### config.mk
export PLATFORM = ihp-sg13g2
export DESIGN_NAME = imm_encoder_flat
export DESIGN_NICKNAME = d
export VERILOG_FILES = /design/src/rtl/imm_encoder_if.sv /design/src/rtl/imm_encoder.sv /design/src/flat_wrapper.sv
export SDC_FILE = /design/constraint.sdc
export NUM_CORES = 1
export LEC_CHECK = 0
export ABC_AREA = 1
export ABC_CLOCK_PERIOD_IN_PS = 1600
export BUFFER_PORTS_ARGS = -buffer_cell sg13g2_buf_2
export CAP_MARGIN = 20
export CORE_MARGIN = 20
export CORE_UTILIZATION = 44
export CTS_CLUSTER_DIAMETER = 30
export DETAILED_ROUTE_END_ITERATION = 12
export PLACE_DENSITY_LB_ADDON = 0.2
export SLEW_MARGIN = 20
export SYNTH_ARGS = -nofsm -noshare
export SYNTH_HDL_FRONTEND = slang
export SYNTH_SLANG_ARGS = --single-unit
### constraint.sdc
create_clock -name clk -period 1.6 [get_ports clk]
set_input_delay 0.32 -clock clk [delete_from_list [all_inputs] [get_ports clk]]
set_output_delay 0.32 -clock clk [all_outputs]
set_load 0.02 [all_outputs]
### src/rtl/imm_encoder_if.sv
// Request/response bundle for the streaming immediate encoder.
// Request side : in_valid, in_ready, in_imm[31:0], in_src[3:0], in_split_en
// Response side: out_valid, out_ready, out_field[25:0], out_src[3:0], out_last,
//                out_err_range, out_err_align
// master: the agent that issues requests and consumes beats; slave: the encoder.
interface imm_encoder_if;
   logic        in_valid;
   logic        in_ready;
   logic [31:0] in_imm;
   logic [3:0]  in_src;
   logic        in_split_en;
   logic        out_valid;
   logic        out_ready;
   logic [25:0] out_field;
   logic [3:0]  out_src;
   logic        out_last;
   logic        out_err_range;
   logic        out_err_align;

   modport master (
      output in_valid, in_imm, in_src, in_split_en, out_ready,
      input  in_ready, out_valid, out_field, out_src, out_last,
             out_err_range, out_err_align
   );

   modport slave (
      input  in_valid, in_imm, in_src, in_split_en, out_ready,
      output in_ready, out_valid, out_field, out_src, out_last,
             out_err_range, out_err_align
   );
endinterface

### src/rtl/imm_encoder.sv
// Streaming immediate encoder: inverse of the immediate extender. Packs a
// 32-bit constant into the 26-bit raw field for the requested imm_src, or
// splits a non-representable constant into a d-upper / d-lower beat pair.
// Ports:
//   clk    - clock, all state on rising edge
//   rst    - synchronous active-high reset
//   enc_if - imm_encoder_if.slave request/response bundle
module imm_encoder (
   input  logic          clk,
   input  logic          rst,
   imm_encoder_if.slave  enc_if
);
   localparam int unsigned FieldW = 26;
   localparam int unsigned LoW    = 11;

   typedef enum logic {IDLE, LO_PEND} state_e;

   state_e              state_q, state_d;
   logic [LoW-1:0]      lo_q, lo_d;
   logic                out_valid_q, out_valid_d;
   logic [FieldW-1:0]   out_field_q, out_field_d;
   logic [3:0]          out_src_q, out_src_d;
   logic                out_last_q, out_last_d;
   logic                err_range_q, err_range_d;
   logic                err_align_q, err_align_d;

   logic                in_ready_c;
   logic                accept_c;
   logic [FieldW-1:0]   enc_field_c;
   logic                fits_c;
   logic                align_ok_c;
   logic                split_c;
   logic                sext_c;
   logic [31:0]         imm_c;

   assign imm_c  = enc_if.in_imm;
   assign sext_c = ~enc_if.in_src[0];

   // Format encode and representability check for the incoming request.
   always_comb begin
      enc_field_c = '0;
      fits_c      = 1'b0;
      align_ok_c  = 1'b1;
      unique case (enc_if.in_src[3:1])
         3'b000: begin
            enc_field_c = {imm_c[15:0], 10'b0};
            fits_c = sext_c ? (&imm_c[31:15] | ~|imm_c[31:15]) : ~|imm_c[31:16];
         end
         3'b010: begin
            enc_field_c = {imm_c[15:5], 10'b0, imm_c[4:0]};
            fits_c = sext_c ? (&imm_c[31:15] | ~|imm_c[31:15]) : ~|imm_c[31:16];
         end
         3'b100: begin
            enc_field_c = {imm_c[17:7], 10'b0, imm_c[6:2]};
            fits_c = sext_c ? (&imm_c[31:17] | ~|imm_c[31:17]) : ~|imm_c[31:18];
            align_ok_c = ~|imm_c[1:0];
         end
         3'b110: begin
            enc_field_c = {imm_c[20:0], 5'b0};
            fits_c = sext_c ? (&imm_c[31:20] | ~|imm_c[31:20]) : ~|imm_c[31:21];
         end
         default: begin
            // d upper: only the high 21 bits are carried
            enc_field_c = {imm_c[31:11], 5'b0};
            fits_c = ~|imm_c[10:0];
         end
      endcase
   end

   assign split_c = enc_if.in_split_en & ~(fits_c & align_ok_c);

   // Next-state and output-register load; outputs hold while stalled.
   always_comb begin
      state_d     = state_q;
      lo_d        = lo_q;
      out_valid_d = out_valid_q & ~enc_if.out_ready;
      out_field_d = out_field_q;
      out_src_d   = out_src_q;
      out_last_d  = out_last_q;
      err_range_d = err_range_q;
      err_align_d = err_align_q;
      in_ready_c  = 1'b0;
      accept_c    = 1'b0;
      unique case (state_q)
         IDLE: begin
            in_ready_c = ~out_valid_q | enc_if.out_ready;
            accept_c   = enc_if.in_valid & in_ready_c;
            if (accept_c) begin
               out_valid_d = 1'b1;
               if (split_c) begin
                  out_field_d = {imm_c[31:11], 5'b0};
                  out_src_d   = 4'b1110;
                  out_last_d  = 1'b0;
                  err_range_d = 1'b0;
                  err_align_d = 1'b0;
                  lo_d        = imm_c[10:0];
                  state_d     = LO_PEND;
               end else begin
                  out_field_d = enc_field_c;
                  out_src_d   = enc_if.in_src;
                  out_last_d  = 1'b1;
                  err_range_d = ~fits_c;
                  err_align_d = ~align_ok_c;
               end
            end
         end
         LO_PEND: begin
            // beat 1 is always valid here; load beat 2 when it is taken
            if (enc_if.out_ready) begin
               out_valid_d = 1'b1;
               out_field_d = {10'b0, lo_q, 5'b0};
               out_src_d   = 4'b1101;
               out_last_d  = 1'b1;
               err_range_d = 1'b0;
               err_align_d = 1'b0;
               state_d     = IDLE;
            end
         end
         default: state_d = IDLE;
      endcase
   end

   always_ff @(posedge clk) begin
      if (rst) begin
         state_q     <= IDLE;
         lo_q        <= '0;
         out_valid_q <= 1'b0;
         out_field_q <= '0;
         out_src_q   <= '0;
         out_last_q  <= 1'b0;
         err_range_q <= 1'b0;
         err_align_q <= 1'b0;
      end else begin
         state_q     <= state_d;
         lo_q        <= lo_d;
         out_valid_q <= out_valid_d;
         out_field_q <= out_field_d;
         out_src_q   <= out_src_d;
         out_last_q  <= out_last_d;
         err_range_q <= err_range_d;
         err_align_q <= err_align_d;
      end
   end

   assign enc_if.in_ready      = in_ready_c;
   assign enc_if.out_valid     = out_valid_q;
   assign enc_if.out_field     = out_field_q;
   assign enc_if.out_src       = out_src_q;
   assign enc_if.out_last      = out_last_q;
   assign enc_if.out_err_range = err_range_q;
   assign enc_if.out_err_align = err_align_q;
endmodule

### src/flat_wrapper.sv
// flat-port wrapper written by rule: the top's interface ports become plain ports
module imm_encoder_flat 
  (clk, rst, enc_if_in_valid, enc_if_in_imm, enc_if_in_src, enc_if_in_split_en, enc_if_out_ready, enc_if_in_ready, enc_if_out_valid, enc_if_out_field, enc_if_out_src, enc_if_out_last, enc_if_out_err_range, enc_if_out_err_align);
  imm_encoder_if enc_if_i ();
  input  logic clk;
  input  logic rst;
  input wire logic [$bits(enc_if_i.in_valid)-1:0] enc_if_in_valid;
  input wire logic [$bits(enc_if_i.in_imm)-1:0] enc_if_in_imm;
  input wire logic [$bits(enc_if_i.in_src)-1:0] enc_if_in_src;
  input wire logic [$bits(enc_if_i.in_split_en)-1:0] enc_if_in_split_en;
  input wire logic [$bits(enc_if_i.out_ready)-1:0] enc_if_out_ready;
  output wire logic [$bits(enc_if_i.in_ready)-1:0] enc_if_in_ready;
  output wire logic [$bits(enc_if_i.out_valid)-1:0] enc_if_out_valid;
  output wire logic [$bits(enc_if_i.out_field)-1:0] enc_if_out_field;
  output wire logic [$bits(enc_if_i.out_src)-1:0] enc_if_out_src;
  output wire logic [$bits(enc_if_i.out_last)-1:0] enc_if_out_last;
  output wire logic [$bits(enc_if_i.out_err_range)-1:0] enc_if_out_err_range;
  output wire logic [$bits(enc_if_i.out_err_align)-1:0] enc_if_out_err_align;
  assign enc_if_i.in_valid = enc_if_in_valid;
  assign enc_if_i.in_imm = enc_if_in_imm;
  assign enc_if_i.in_src = enc_if_in_src;
  assign enc_if_i.in_split_en = enc_if_in_split_en;
  assign enc_if_i.out_ready = enc_if_out_ready;
  assign enc_if_in_ready = enc_if_i.in_ready;
  assign enc_if_out_valid = enc_if_i.out_valid;
  assign enc_if_out_field = enc_if_i.out_field;
  assign enc_if_out_src = enc_if_i.out_src;
  assign enc_if_out_last = enc_if_i.out_last;
  assign enc_if_out_err_range = enc_if_i.out_err_range;
  assign enc_if_out_err_align = enc_if_i.out_err_align;
  imm_encoder u_core (.clk(clk), .rst(rst), .enc_if(enc_if_i));
endmodule
* After elaboration in Yosys (flattened, before gate mapping) *
Index checks and enable logic that the tools add are counted.

cells by class
  bitwise operators = 14
  equal/unequal tests = 5
  multiplexer cells = 33
  reductions and logical operators = 23

operators by type and width
  kind                number
  $pmux 26 s4         1
  $mux 26             3
  $pmux 26 s2         1
  $reduce_or 11->1    2
  $mux 1              18
  $reduce_and 17->1   1
  $reduce_or 17->1    1
  $reduce_or 16->1    1
  $reduce_and 15->1   1
  $reduce_or 15->1    1
  $reduce_or 14->1    1
  $mux 4              3
  $reduce_and 12->1   1
  $reduce_or 12->1    1
  $pmux 1 s2          5
  $logic_not 1->1     8
  $pmux 4 s2          1
  $eq 3x3->1 const B  2
  $not 1->1           6
  $and 1x1->1         4
  $or 1x1->1          4
  $reduce_or 2->1     2
  $eq 3x2->1 const B  1
  $logic_not 3->1     1
  other kinds (5)     5

storage, ports and cells
  output and inout port bits = 35
  flip-flop bits (word level) = 46
  input port bits = 41

* Depth between registers and ports, before layout *
Gate-level depths: netlist of the first run.

  word-level depth = 11
  gate-level depth with buffers = 16
  gate-level depth less buffers = 15

* Least setup slack after synthesis of the first run *
No wires, ideal clock.

  path kind = input to register
  from = in enc_if_in_imm[22]
  to = reg u_core.out_field_q[7] (netlist: u_core.enc_if.out_field[7])
  data arrival time = 1.261 ns
  stages on the path = 15
  setup time = 0.121 ns
  path buffers = 1
  slack = 0.218 ns
  path through = inv_1 > nand2_1 > nor2_1 > nand4_1 > nand2_1 > nand2_1 > nand3_1 > nand2_2 > nand2_2 > nand2_2 > buf_2 > nand3_1 > nand2_1 > nor2_1 > nor2_1

on the way
  cells in the longest elaborated chain, start to end = 11
  elaborated cells on any way between the ends = 28
  those cells by class = mux: 7; bitwise: 6; reduce/logical: 15

RTL lines
  element                                         RTL line                              source
  from (decl)                                     flat_wrapper.sv:8                     input wire logic [$bits(enc_if_i.in_imm)-1:0] enc_if_in_imm;
  $reduce_or 17->1, or another cell as far along  imm_encoder.sv:47, imm_encoder.sv:51
  $logic_not 1->1 (on tied branches)              -
  $or 1x1->1 (on tied branches)                   -
  $mux 1 (on tied branches)                       -
  $pmux 1 s3 (*)                                  imm_encoder.sv:44                     unique case (enc_if.in_src[3:1])
  $and 1x1->1 (*)                                 imm_encoder.sv:70                     assign split_c = enc_if.in_split_en & ~(fits_c & align_ok_c);
  $not 1->1 (*)                                   imm_encoder.sv:70
  $and 1x1->1 (*)                                 imm_encoder.sv:70
  $mux 26 (*)                                     imm_encoder.sv:90                     if (split_c) begin
  $mux 26 (*)                                     imm_encoder.sv:88                     if (accept_c) begin
  $pmux 26 s2 (*)                                 imm_encoder.sv:84                     unique case (state_q)
  to (signal assigned)                            imm_encoder.sv:137                    out_field_q <= out_field_d;
  to (decl)                                       imm_encoder.sv:21                     logic [FieldW-1:0] out_field_q, out_field_d;

Mark *: on every way between the ends. The rest lies on a longest branch, timed or not. The select of a mux whose other input is x is not followed.
A chain may end at the register's enable or synchronous reset.

* Final worst setup path of the first run *
  from = in enc_if_in_imm[26]
  to = reg u_core.out_field_q[8] (netlist: u_core.enc_if.out_field[8])

The elaborated chain is that of the path after synthesis.

==> results of run 1 <==
logic make-up (layout without fill, tap and decap cells):
family	count (synthesis)	count (layout)	synth area share (%)
AOI/OAI and AO/OA	96	96	17.2
and+or+nand+nor	201	201	31.6
buffers and inverters	61	183	7.71
DFF	46	46	43.4
other	1	46	0.140
through the flow:
step	setup TNS, ns	worst slack, ns	power, uW	hold slack (ns)	instance area, um2
3_3_place_gp	-0.0811	-0.0264	2150	0.294	6480
2_1_floorplan	0	0.218	1960	0.310	5520
4_1_cts	0	0.199	2640	0.260	6620
6_report	0	0.170	2620	0.274	6620
5_1_grt	0	0.0611	2730	0.263	6620
3_5_place_dp	-0.392	-0.0466	2160	0.297	6480
report_power, final:
part | total (uW) | internal [uW] | switching, uW
Combinational | 451 | 173 | 278
Clock | 480 | 211 | 269
Sequential | 1690 | 1660 | 29.7
how the worst max path moves through the flow:
stage / startpoint / end / cells past startpoint
detailed placement: enc_if_in_imm[22] / u_core.enc_if.out_field[7]$_SDFFE_PP0P_ / 16
global route: enc_if_in_imm[22] / u_core.enc_if.out_field[7]$_SDFFE_PP0P_ / 15
finish: enc_if_in_imm[26] / u_core.enc_if.out_field[8]$_SDFFE_PP0P_ / 15
global placement: enc_if_in_imm[22] / u_core.enc_if.out_field[6]$_SDFFE_PP0P_ / 16
floorplan: enc_if_in_imm[22] / u_core.enc_if.out_field[7]$_SDFFE_PP0P_ / 15
CTS: enc_if_in_imm[22] / u_core.enc_if.out_field[7]$_SDFFE_PP0P_ / 16
flip-flops by register name, summed over array words and instances, names as in the netlist:
| signal | count |
|---|---|
| u_core.enc_if.out_last | 1 |
| u_core.enc_if.out_valid | 1 |
| u_core.enc_if.out_src | 4 |
| u_core.lo_q | 11 |
| u_core.enc_if.out_err_range | 1 |
| u_core.enc_if.out_field | 26 |
| u_core.enc_if.out_err_align | 1 |
| u_core.state_q | 1 |
worst reg2reg max path, stage by stage, from the launching register on:
cell,delay (ns)
dfrbpq_1,0.20
nand2_1,0.07
nand2_1,0.11
inv_1,0.07
o21ai_1,0.11
buf_1,0.18
buf_1,0.20
nor2_1,0.10
a21oi_1,0.07
Yosys cell counts:
cell      count
nand2_1      75
nor2_1       48
a21oi_1      47
dfrbpq_1     46
inv_1        39
o21ai_1      37
nand3_1      28
buf_1        17
nor3_1       14
nor2b_1      13
a22oi_1      12
nand4_1       7
nand2b_1      6
nand2_2       5
buf_2         3
nor2_2        2
nor3_2        2
buf_4         1
buf_8         1
nor2b_2       1
tiehi         1
area by class of cell:
class	instances	area [um2]	share of cell area, %
inverter	39	212	3.20
clock buffer	9	131	1.97
timing repair buffer	133	1150	17.3
multi-input combinational	297	2540	38.3
tie	46	334	5.04
clock inverter	2	10.9	0.164
sequential	46	2250	34.0
layer usage:
metal	global-route usage, %	wire length, um	vias up
Metal1	-	-	1669
Metal2	19.6	6620	1348
Metal3	12.4	5660	73
Metal4	0.0849	424	5
Metal5	0	43	-
==> impl_results.md, run 1 <==
- Syn. warnings: 1
- Yosys top cell by area: dfrbpq_1
- Num CTS Buffers: 9
- CP startpoint kind: input port
- Worst-path maximum fanout: 7
- CP cell instances: buf_2, inv_1, nand2_1, nor2_1, nand4_1, nand2_1, nand2_1, nand3_1, nand2_2, nand2_2, buf_8, nand3_1, nor2_1, nor2_1, nor2_1
- Crit Path Category: input port to flip-flop
- Share of cells above drive strength 1: a little under a fifth
- Dpl cells: 561
- Die footprint: ~22000 um2
- Number of gates resized after cts: 0
- Largest net degree at the start of global routing: 9
- CTS max path bufs: 2
- CTS tree: done
- Mapped Avg Cell Area: 12.8 um2
- Unrepaired setup endpoints after global routing: false
- Crit. End Element: flip-flop
- Drt drc: 0
- Pins over their fanout limit: 0
- Reg-to-Reg End: u_core.enc_if.out_field[24]$_SDFFE_PP0P_
- Number of synthesized register bits: 46
- Cells after synthesis: around 410
- # Max-Cap Violations: 0
- P&R area growth vs syn: 27.4%
- Synth unique cells: 21
- Port buffer count: 75
- Register-to-Register Path Depth: 8
- Tightest Pin Transition: 0.209 ns
- Arr. time, crit path: 1.54 ns
- CP max stage delay: 0.15 ns
- HPWL after DPL: 10600 um
- Worst path required time: between 1.5 and 2 ns
- Fin crit period: between 1 and 1.5 ns
- Final #Nets: around 610
- Final core utilization: approximately 58%
- Final setup viols: 0
- Largest cells by area after synthesis: dfrbpq_1 (43%), nand2_1 (10%), a21oi_1 (8.2%)
- Commonest cells after routing, fill and taps aside: buf_2 (82), nand2_1 (75), buf_1 (49), nor2_1 (48), a21oi_1 (47)
- # Post-CTS Setup Buffers: 0
- R2R setup slack: between 0.3 and 0.4 ns
- Worst Path Buf+Inv: 3
- Worst-Skew Late Latency: between 0.2 and 0.25 ns
- Hold WC Path Type: input port to flip-flop
- Yosys top cell area share: around 43%
- Skew final: around 0.0071 ns
- # Taps: 0
- Most common cell after layout, fill and taps aside: buf_2
- Filler Cells Inserted: around 710
- First-pass GRT wire length: approximately 19000 um
- Number of global-route vias before repair: about 3100
- CP dominant cell by count: nor2_1
- Core area: ~11000 um2
- Vias per inst: roughly 5.4
- Routed len/inst: between 20 and 25 um
- Pre-Repair DR Iteration Count: 5
- Overflow after GRT: 0
- Leakage: around 0.32 uW
- Root Driver: buf_4
- DR iter-0 viols: between 150 and 200
- Antenna cells: 0
- Hold Path End: u_core.enc_if.out_field[15]$_SDFFE_PP0P_
- Initial antenna violation count: 0
- Die X: around 150 um
- Final WL: between 10000 and 15000 um
- VDD IR max: 4.79 mV
- Finished Layout Cells: 572
- GR Util All Layers: between 7 and 8%
- Initial core utilization: between 40% and 50%
- Clk sink count: between 40 and 50
- Post-DRT Antenna Nets: 0
- Hold Path Depth: 3
- Die Ht: 149 um
- Worst slew margin: between 90% and 100%
- Synthesized area: just over 5000 um2
- Via Count: 3095
- Critical path's slowest cell: nand3_1
- Gpl congestion: about 0.49
- Reg clk slew, reported paths: around 0.05 ns
- Max frequency: 699 MHz
- Reg2reg start: u_core.enc_if.out_valid$_SDFF_PP0_
- Num ports: 76
- Final hold viol count: 0
- Row count: 28
- H-tree Lvls: 3
- Final period util: between 80 and 90%
- Sequential-to-total area share from yosys stat: a little over two fifths
- Slew Viols, Final: 0
- CP delay by family, top: simple AND/OR/NAND/NOR gates
- Pwr dens: between 300 and 400 nW/um2
- Hold_buf cts: 0
- Worst Min Path Start: enc_if_in_imm[21]
- Run status: complete, no violations
(Power assumes the default switching activity.)
==> run 2: changes to the inputs <==
- ABC_CLOCK_PERIOD_IN_PS: 1600 -> 1400
- clock period: 1.6 -> 1.4 ns (I/O delays scaled with it)
==> run 2 against run 1 <==
Effect of this change:
- cell area up 9.0%
- critical endpoint is now u_core.enc_if.out_field[11]$_SDFFE_PP0P_
- sequential power up 14%
- critical path depth up 2
- register-to-register slack worse by 0.21 ns
- via count up 7.9%
- die area unchanged
==> impl_results.md, run 2 (same netlist as run 1, synthesis figures left out) <==
- H-tree Lvls: 3 (unchanged)
- Die Ht: 149 um (unchanged)
- Filler Cells Inserted: 653 (-7.9%)
- Num ports: 76 (unchanged)
- Hold Slack: 0.277 ns (+0.00365 ns)
- Final setup viols: 0 (unchanged)
- Skew final: 0.00906 ns (+0.00201 ns)
- # Max-Cap Violations: 0 (unchanged)
- Port buffer count: 75 (unchanged)
- CP max stage delay: 0.09 ns (-0.06 ns)
- CP cell instances: buf_2, nand2_2, nor2_2, nand2_2, nor2b_2, nand3_1, nand2_1, nand2_1, nand3_1, nand2_2, nand2_2, buf_8, buf_2, nand3_1, nand2_1, nor3_1, nor2b_1
- Hold WC Path Type: input port to flip-flop
- Worst slew margin: 92.1% (+0.44 points)
- Hold_buf cts: 0 (unchanged)
- Antenna cells: 0 (unchanged)
- DR iter-0 viols: 202 (+17%)
- P&R area growth vs syn: 38.9%
- Largest net degree at the start of global routing: 9 (unchanged)
- Overflow after GRT: 0 (unchanged)
- CP startpoint kind: input port
- Top sig layer: Metal4
- Number of global-route vias before repair: 3236 (+3.5%)
- Initial antenna violation count: 0 (unchanged)
- First-pass GRT wire length: 19800 um (+2.6%)
- Via Count: 3340 (+7.9%)
- Metal4 WL: 441 um (+4.0%)
- Fin crit period: between 1 and 1.5 ns
- Crit Path Category: input port to flip-flop
- Root Driver: buf_4
- Pre-Repair DR Iteration Count: 4 (-1)
- CP dominant cell by count: nand2_2
- Final hold viol count: 0 (unchanged)
- Most common cell after layout, fill and taps aside: buf_1
- Routed len/inst: 21.3 um (-4.2%)
- Core area: 11500 um2 (unchanged)
- Tightest Pin Transition: 0.199 ns (-0.0109 ns)
- Largest register FFs: 26 (unchanged)
- Critical path's slowest cell: nand3_1
- Max frequency: between 700 and 800 MHz
- Slew Viols, Final: 0 (unchanged)
- Worst path required time: 1.51 ns (-0.20 ns)
- Final WL: 13200 um (+3.3%)
- Final period util: ~94%
- Vias per inst: 5.41 (about the same)
- Die footprint: 22100 um2 (unchanged)
- Worst-path maximum fanout: 5 (-2)
- Register Area: 2250 um2 (unchanged)
- CTS max path bufs: 2 (unchanged)
- R2R setup slack: 0.16 ns (-0.21 ns)
- GR Util All Layers: 7.99% (+0.18 points)
- Row count: 28 (unchanged)
- Post-DRT Antenna Nets: 0 (unchanged)
- Worst-Skew Late Latency: 0.24 ns (about the same)
- # Taps: 0 (unchanged)
- Share of cells above drive strength 1: 20.9% (+2.9 points)
- Drt drc: 0 (unchanged)
- Crit. End Element: flip-flop
- PnR Total Power: 3060 uW (+17%)
- Pins over their fanout limit: 0 (unchanged)
- Multi-input combinational cell area: 2590 um2 (+2.3%)
- Leakage: 0.301 uW (-6.4%)
- Die X: 149 um (unchanged)
- Gpl congestion: 0.493 (+0.37%)
- Clk sink count: 46 (unchanged)
- Num CTS Buffers: 9 (unchanged)
- Pwr dens: 424 nW/um2 (+7.1%)
- CTS tree: done
- Final #Nets: 658 (+7.3%)
- Run status: complete, no violations
- Arr. time, crit path: 1.44 ns (-0.10 ns)
- Initial core utilization: 45.3% (unchanged)
- VDD IR max: 5.32 mV (+11%)
- DRT Metal2 WL: 6950 um (+5.0%)
- HPWL after DPL: 10900 um (+2.8%)
- Commonest cells after routing, fill and taps aside: buf_1 (84), buf_2 (81), nand2_1 (67), a21oi_1 (47)
- Reg clk slew, reported paths: 0.05 ns (about the same)
- Metal3 WL: 5780 um (+2.1%)
[run 2: repair_timing]
action / CTS / global route
resized for setup: 0 / 27
endpoints found under the setup margin: 0 / 33
endpoints found under the hold margin: 0 / 0
setup buffers: 0 / 3
[run 2: routing by layer]
layer | vias up | GRT usage, %
Metal5 | - | 0
Metal4 | 0 | 0
Metal3 | 81 | 12.6
Metal2 | 1505 | 20.3
Metal1 | 1754 | -
[run 2: final cells by class]
cell class	count	area share, %
clock inverters	2	0.151
multi-input cells	297	35.9
flip-flops and latches	46	31.2
inverters	39	2.94
tie cells	46	4.62
clock buffers	9	1.81
repair buffers	178	23.3
[run 2: report_power, final]
part           switching, uW  internal [uW]
Sequential              35.6           1900
Clock                    306            241
Combinational            331            248
[run 2: per-stage QoR]
| step | utilization [%] | worst slack [ns] | instance area, um2 | cells | setup TNS, ns |
|---|---|---|---|---|---|
| 3_3_place_gp | 59.4 | -0.162 | 6820 | 602 | -4.76 |
| 5_1_grt | 62.9 | -0.00110 | 7220 | 617 | -0.00149 |
| 2_1_floorplan | - | 0.0583 | 5520 | 450 | 0 |
| 4_1_cts | 60.7 | 0.0422 | 6970 | 614 | 0 |
| 6_report | 62.9 | 0.0776 | 7220 | 617 | 0 |
| 3_5_place_dp | 59.4 | -0.205 | 6820 | 603 | -6.49 |
[run 2: worst max-delay path: cells and delay by family]
family	cells	cell delay, ns
buffers and inverters	3	0.24
and+or+nand+nor	14	0.89
[run 2: final timing paths]
path / from / to / cells after the start
max: enc_if_in_imm[31] / u_core.enc_if.out_field[11]$_SDFFE_PP0P_ / 17
min: rst / u_core.enc_if.out_field[13]$_SDFFE_PP0P_ / 3
max reg2reg: u_core.enc_if.out_valid$_SDFF_PP0_ / u_core.enc_if.out_field[14]$_SDFFE_PP0P_ / 9
min reg2reg: u_core.enc_if.out_field[2]$_SDFFE_PP0P_ / u_core.enc_if.out_field[2]$_SDFFE_PP0P_ / 2
==> run 3: changes to the inputs <==
- ABC_AREA: 1 -> 0
- ABC_CLOCK_PERIOD_IN_PS: 1400 -> not set
- CORE_UTILIZATION: 44 -> 23
==> run 3 against run 2 <==
Effect of this change:
- utilization decreased by 29 points
- combinational power increased by 5.7%
- via count decreased by 5.5%
- hold slack improved by 0.0057 ns
- critical path type unchanged
- die area increased by 65%
- sequential power about the same
- setup slack got worse by 0.11 ns
- the flow now finishes with violations (setup timing)
- critical path depth decreased by 8
==> impl_results.md, run 3 <==
- Worst-path maximum fanout: 5 (unchanged)
- Share of cells above drive strength 1: 22.2% (+1.3 points)
- Row count: 39 (+39%)
- Worst Min Path Start: u_core.enc_if.out_field[2]$_SDFFE_PP0P_
- Final setup viols: 5 (+5)
- Die Ht: 191 um (+28%)
- Die X: 191 um (+28%)
- Via Count: 3156 (-5.5%)
- Initial core utilization: 23.6% (-22 points)
- VDD IR max: 5.10 mV (-4.2%)
- Arr. time, crit path: 1.50 ns (+0.06 ns)
- Metal4 WL: 403 um (-8.6%)
- Pre-CTS setup slack: -0.229 ns (-0.0243 ns)
- Hold Path Depth: 2 (-1)
- Complex-gate fraction of the synthesized area: 17.0% (-0.13 points)
- PnR Total Power: 3370 uW (+10%)
- Antenna cells: 0 (unchanged)
- Sequential-to-total area share from yosys stat: 43.1% (-0.24 points)
- Port buffer count: 75 (unchanged)
- # Taps: 0 (unchanged)
- Final #Nets: 605 (-8.1%)
- Yosys top cell area share: 43.1% (-0.24 points)
- Slew Viols, Final: 0 (unchanged)
- Pwr dens: 448 nW/um2 (+5.8%)
- Count leader, synth: dfrbpq_1
- Final hold viol count: 0 (unchanged)
- DR iter-0 viols: 118 (-42%)
- Final core utilization: 33.9% (-29 points)
- Most common cell after layout, fill and taps aside: buf_1
- Initial antenna violation count: 0 (unchanged)
- Crit. End Element: flip-flop
- Commonest cells after routing, fill and taps aside: buf_1 (81), buf_2 (71), dfrbpq_1 (46), tiehi (46), o21ai_1 (31)
- Number of synthesized register bits: 46 (unchanged)
- Vias per inst: 5.60 (+3.4%)
- Unrepaired setup endpoints after global routing: true
- Final WL: 15500 um (+18%)
- Reg-to-Reg End: u_core.enc_if.out_field[23]$_SDFFE_PP0P_
- H-tree Lvls: 3 (unchanged)
- Largest register FFs: 26 (unchanged)
- Metal3 WL: 7240 um (+25%)
- Xor/xnor cell area share of the yosys netlist: 0% (unchanged)
- Max frequency: 698 MHz (-7.7%)
- Reg2reg start: u_core.enc_if.out_valid$_SDFF_PP0_
- Pins over their fanout limit: 0 (unchanged)
- Leakage: 0.951 uW (+220%)
- Largest family of logic cells by synthesized area: simple AND/OR/NAND/NOR gates
- Worst slew margin: 86.5% (-5.6 points)
- Drt drc: 0 (unchanged)
- Worst-Skew Late Latency: 0.18 ns (-0.06 ns)
- Tightest Pin Transition: 0.338 ns (+0.140 ns)
- Clk sink count: 46 (unchanged)
- Num CTS Buffers: 9 (unchanged)
- # Max-Cap Violations: 0 (unchanged)
- R2R setup slack: 0.28 ns (+0.12 ns)
- Routed len/inst: 27.5 um (+29%)
- Yosys top cell by area: dfrbpq_1
- Commonest cells in the synthesized netlist: dfrbpq_1 (46), a21oi_1 (36), nand2_1 (31), o21ai_1 (31), nand3_1 (29)
- Register-to-Register Path Depth: 7 (-2)
- Syn. warnings: 1 (unchanged)
- Hold Path End: u_core.enc_if.out_field[2]$_SDFFE_PP0P_
- Crit Path Category: input port to flip-flop
- Die footprint: 36400 um2 (+65%)
- Overflow after GRT: 0 (unchanged)
- First-pass GRT wire length: 22800 um (+15%)
- HPWL after DPL: 12900 um (+19%)
- Cells after synthesis: 355 (-12%)
- Worst path required time: 1.46 ns (-0.05 ns)
- Final worst slack: -0.0328 ns (-0.110 ns)
- Root Driver: buf_8
- Hold WC Path Type: flip-flop to flip-flop
- Core area: 22100 um2 (+93%)
- Largest cells by area after synthesis: dfrbpq_1 (43%), a21oi_1 (6.2%), mux2_1 (5.6%)
- Main synth FF type: dfrbpq_1
- Multiplexer share of the synthesized area: 5.94% (+5.9 points)
- Number of global-route vias before repair: 3299 (+1.9%)
- GR Util All Layers: 5.75% (-2.2 points)
- Gpl congestion: 0.526 (+6.8%)
- Failing checks: setup timing
- Largest net degree at the start of global routing: 9 (unchanged)
- Reg clk slew, reported paths: 0.03 ns (-0.02 ns)
- Final period util: 102% (+7.9 points)
- Skew final: 0.00351 ns (-0.00555 ns)
- Synthesized area: 5230 um2 (+0.56%)
- Post-DRT Antenna Nets: 0 (unchanged)
- Simple-Gate Fraction of Synth Area: 28.0% (-3.6 points)
- P&R area growth vs syn: 43.6%
- CP startpoint kind: input port
- Fin crit period: 1.43 ns (+0.110 ns)
- Pre-Repair DR Iteration Count: 4 (unchanged)
- Run status: finished with violations
- Mapped Avg Cell Area: 14.7 um2 (+15%)
- CTS max path bufs: 2 (unchanged)
- CTS tree: done
- DRT Metal2 WL: 7870 um (+13%)
- Synth unique cells: 32 (+52%)
- Filler Cells Inserted: 1509 (+130%)
- Num ports: 76 (unchanged)
## run 3: critical path: stages
cell and delay [ns]:
buf_2 0.06, nor2_1 0.19, and4_1 0.21, a221oi_1 0.13, buf_1 0.10, o21ai_1 0.15
buf_2 0.14, and2_2 0.13, a21o_1 0.11
## run 3: stage by stage
step                      instances  hold slack (ns)  TNS (ns)  cell area [um2]
after global placement          547            0.280     -7.69             6850
after CTS                       559            0.280  -0.00497             7250
after floorplan                 400            0.283    -0.345             5560
after detailed placement        547            0.277     -7.22             6850
final                           564            0.283   -0.0888             7510
after global routing            564            0.290     -2.69             7510
## run 3: layout make-up
class | instances | area, um2 | area share [%]
clock buffer | 9 | 212 | 2.83
clock inverter | 2 | 10.9 | 0.145
inverter | 16 | 87.1 | 1.16
multi-input combinational | 268 | 2750 | 36.6
sequential | 46 | 2250 | 30.0
tie | 46 | 334 | 4.45
timing repair buffer | 177 | 1860 | 24.8
## run 3: how the worst max path moves through the flow
stage / slack (ns) / cells past startpoint / from / endpoint
after detailed placement: -0.23 / 10 / enc_if_in_imm[21] / u_core.enc_if.out_field[18]$_SDFFE_PP0P_
final: -0.03 / 9 / enc_if_in_imm[0] / u_core.enc_if.out_err_range$_SDFFE_PP0P_
after global placement: -0.23 / 10 / enc_if_in_imm[23] / u_core.enc_if.out_field[18]$_SDFFE_PP0P_
after floorplan: -0.04 / 8 / enc_if_in_imm[24] / u_core.lo_q[1]$_SDFFE_PP0P_
after CTS: -0.005 / 10 / enc_if_in_src[0] / u_core.enc_if.out_field[10]$_SDFFE_PP0P_
after global routing: -0.13 / 10 / enc_if_in_imm[24] / u_core.enc_if.out_field[11]$_SDFFE_PP0P_
## run 3: logic make-up after synthesis
| logic type | Yosys count |
|---|---|
| DFF | 46 |
| other | 1 |
| buffers and inverters | 40 |
| AOI/OAI and AO/OA | 90 |
| muxes | 17 |
| and+or+nand+nor | 161 |
## run 3: layer usage
| layer | GRT usage, % | part of all wire, % | up-vias |
|---|---|---|---|
| Metal1 | - | - | 1668 |
| Metal2 | 13.6 | 51 | 1425 |
| Metal3 | 9.60 | 47 | 59 |
| Metal4 | 0.234 | 2.6 | 4 |
| Metal5 | 0 | 0.064 | - |
## run 3: power by group
part | switching, uW | internal, uW
registers | 29.3 | 1890
clock network | 356 | 477
logic | 325 | 288
## run 3: what timing repair did
item                                   CTS  global route
resized for setup                       13            28
endpoints found under the hold margin    0             0
pin swaps                                9            26
setup endpoints to repair               17            40
cloned                                   0             0
setup buffers                            1             6
hold buffers                             0             0
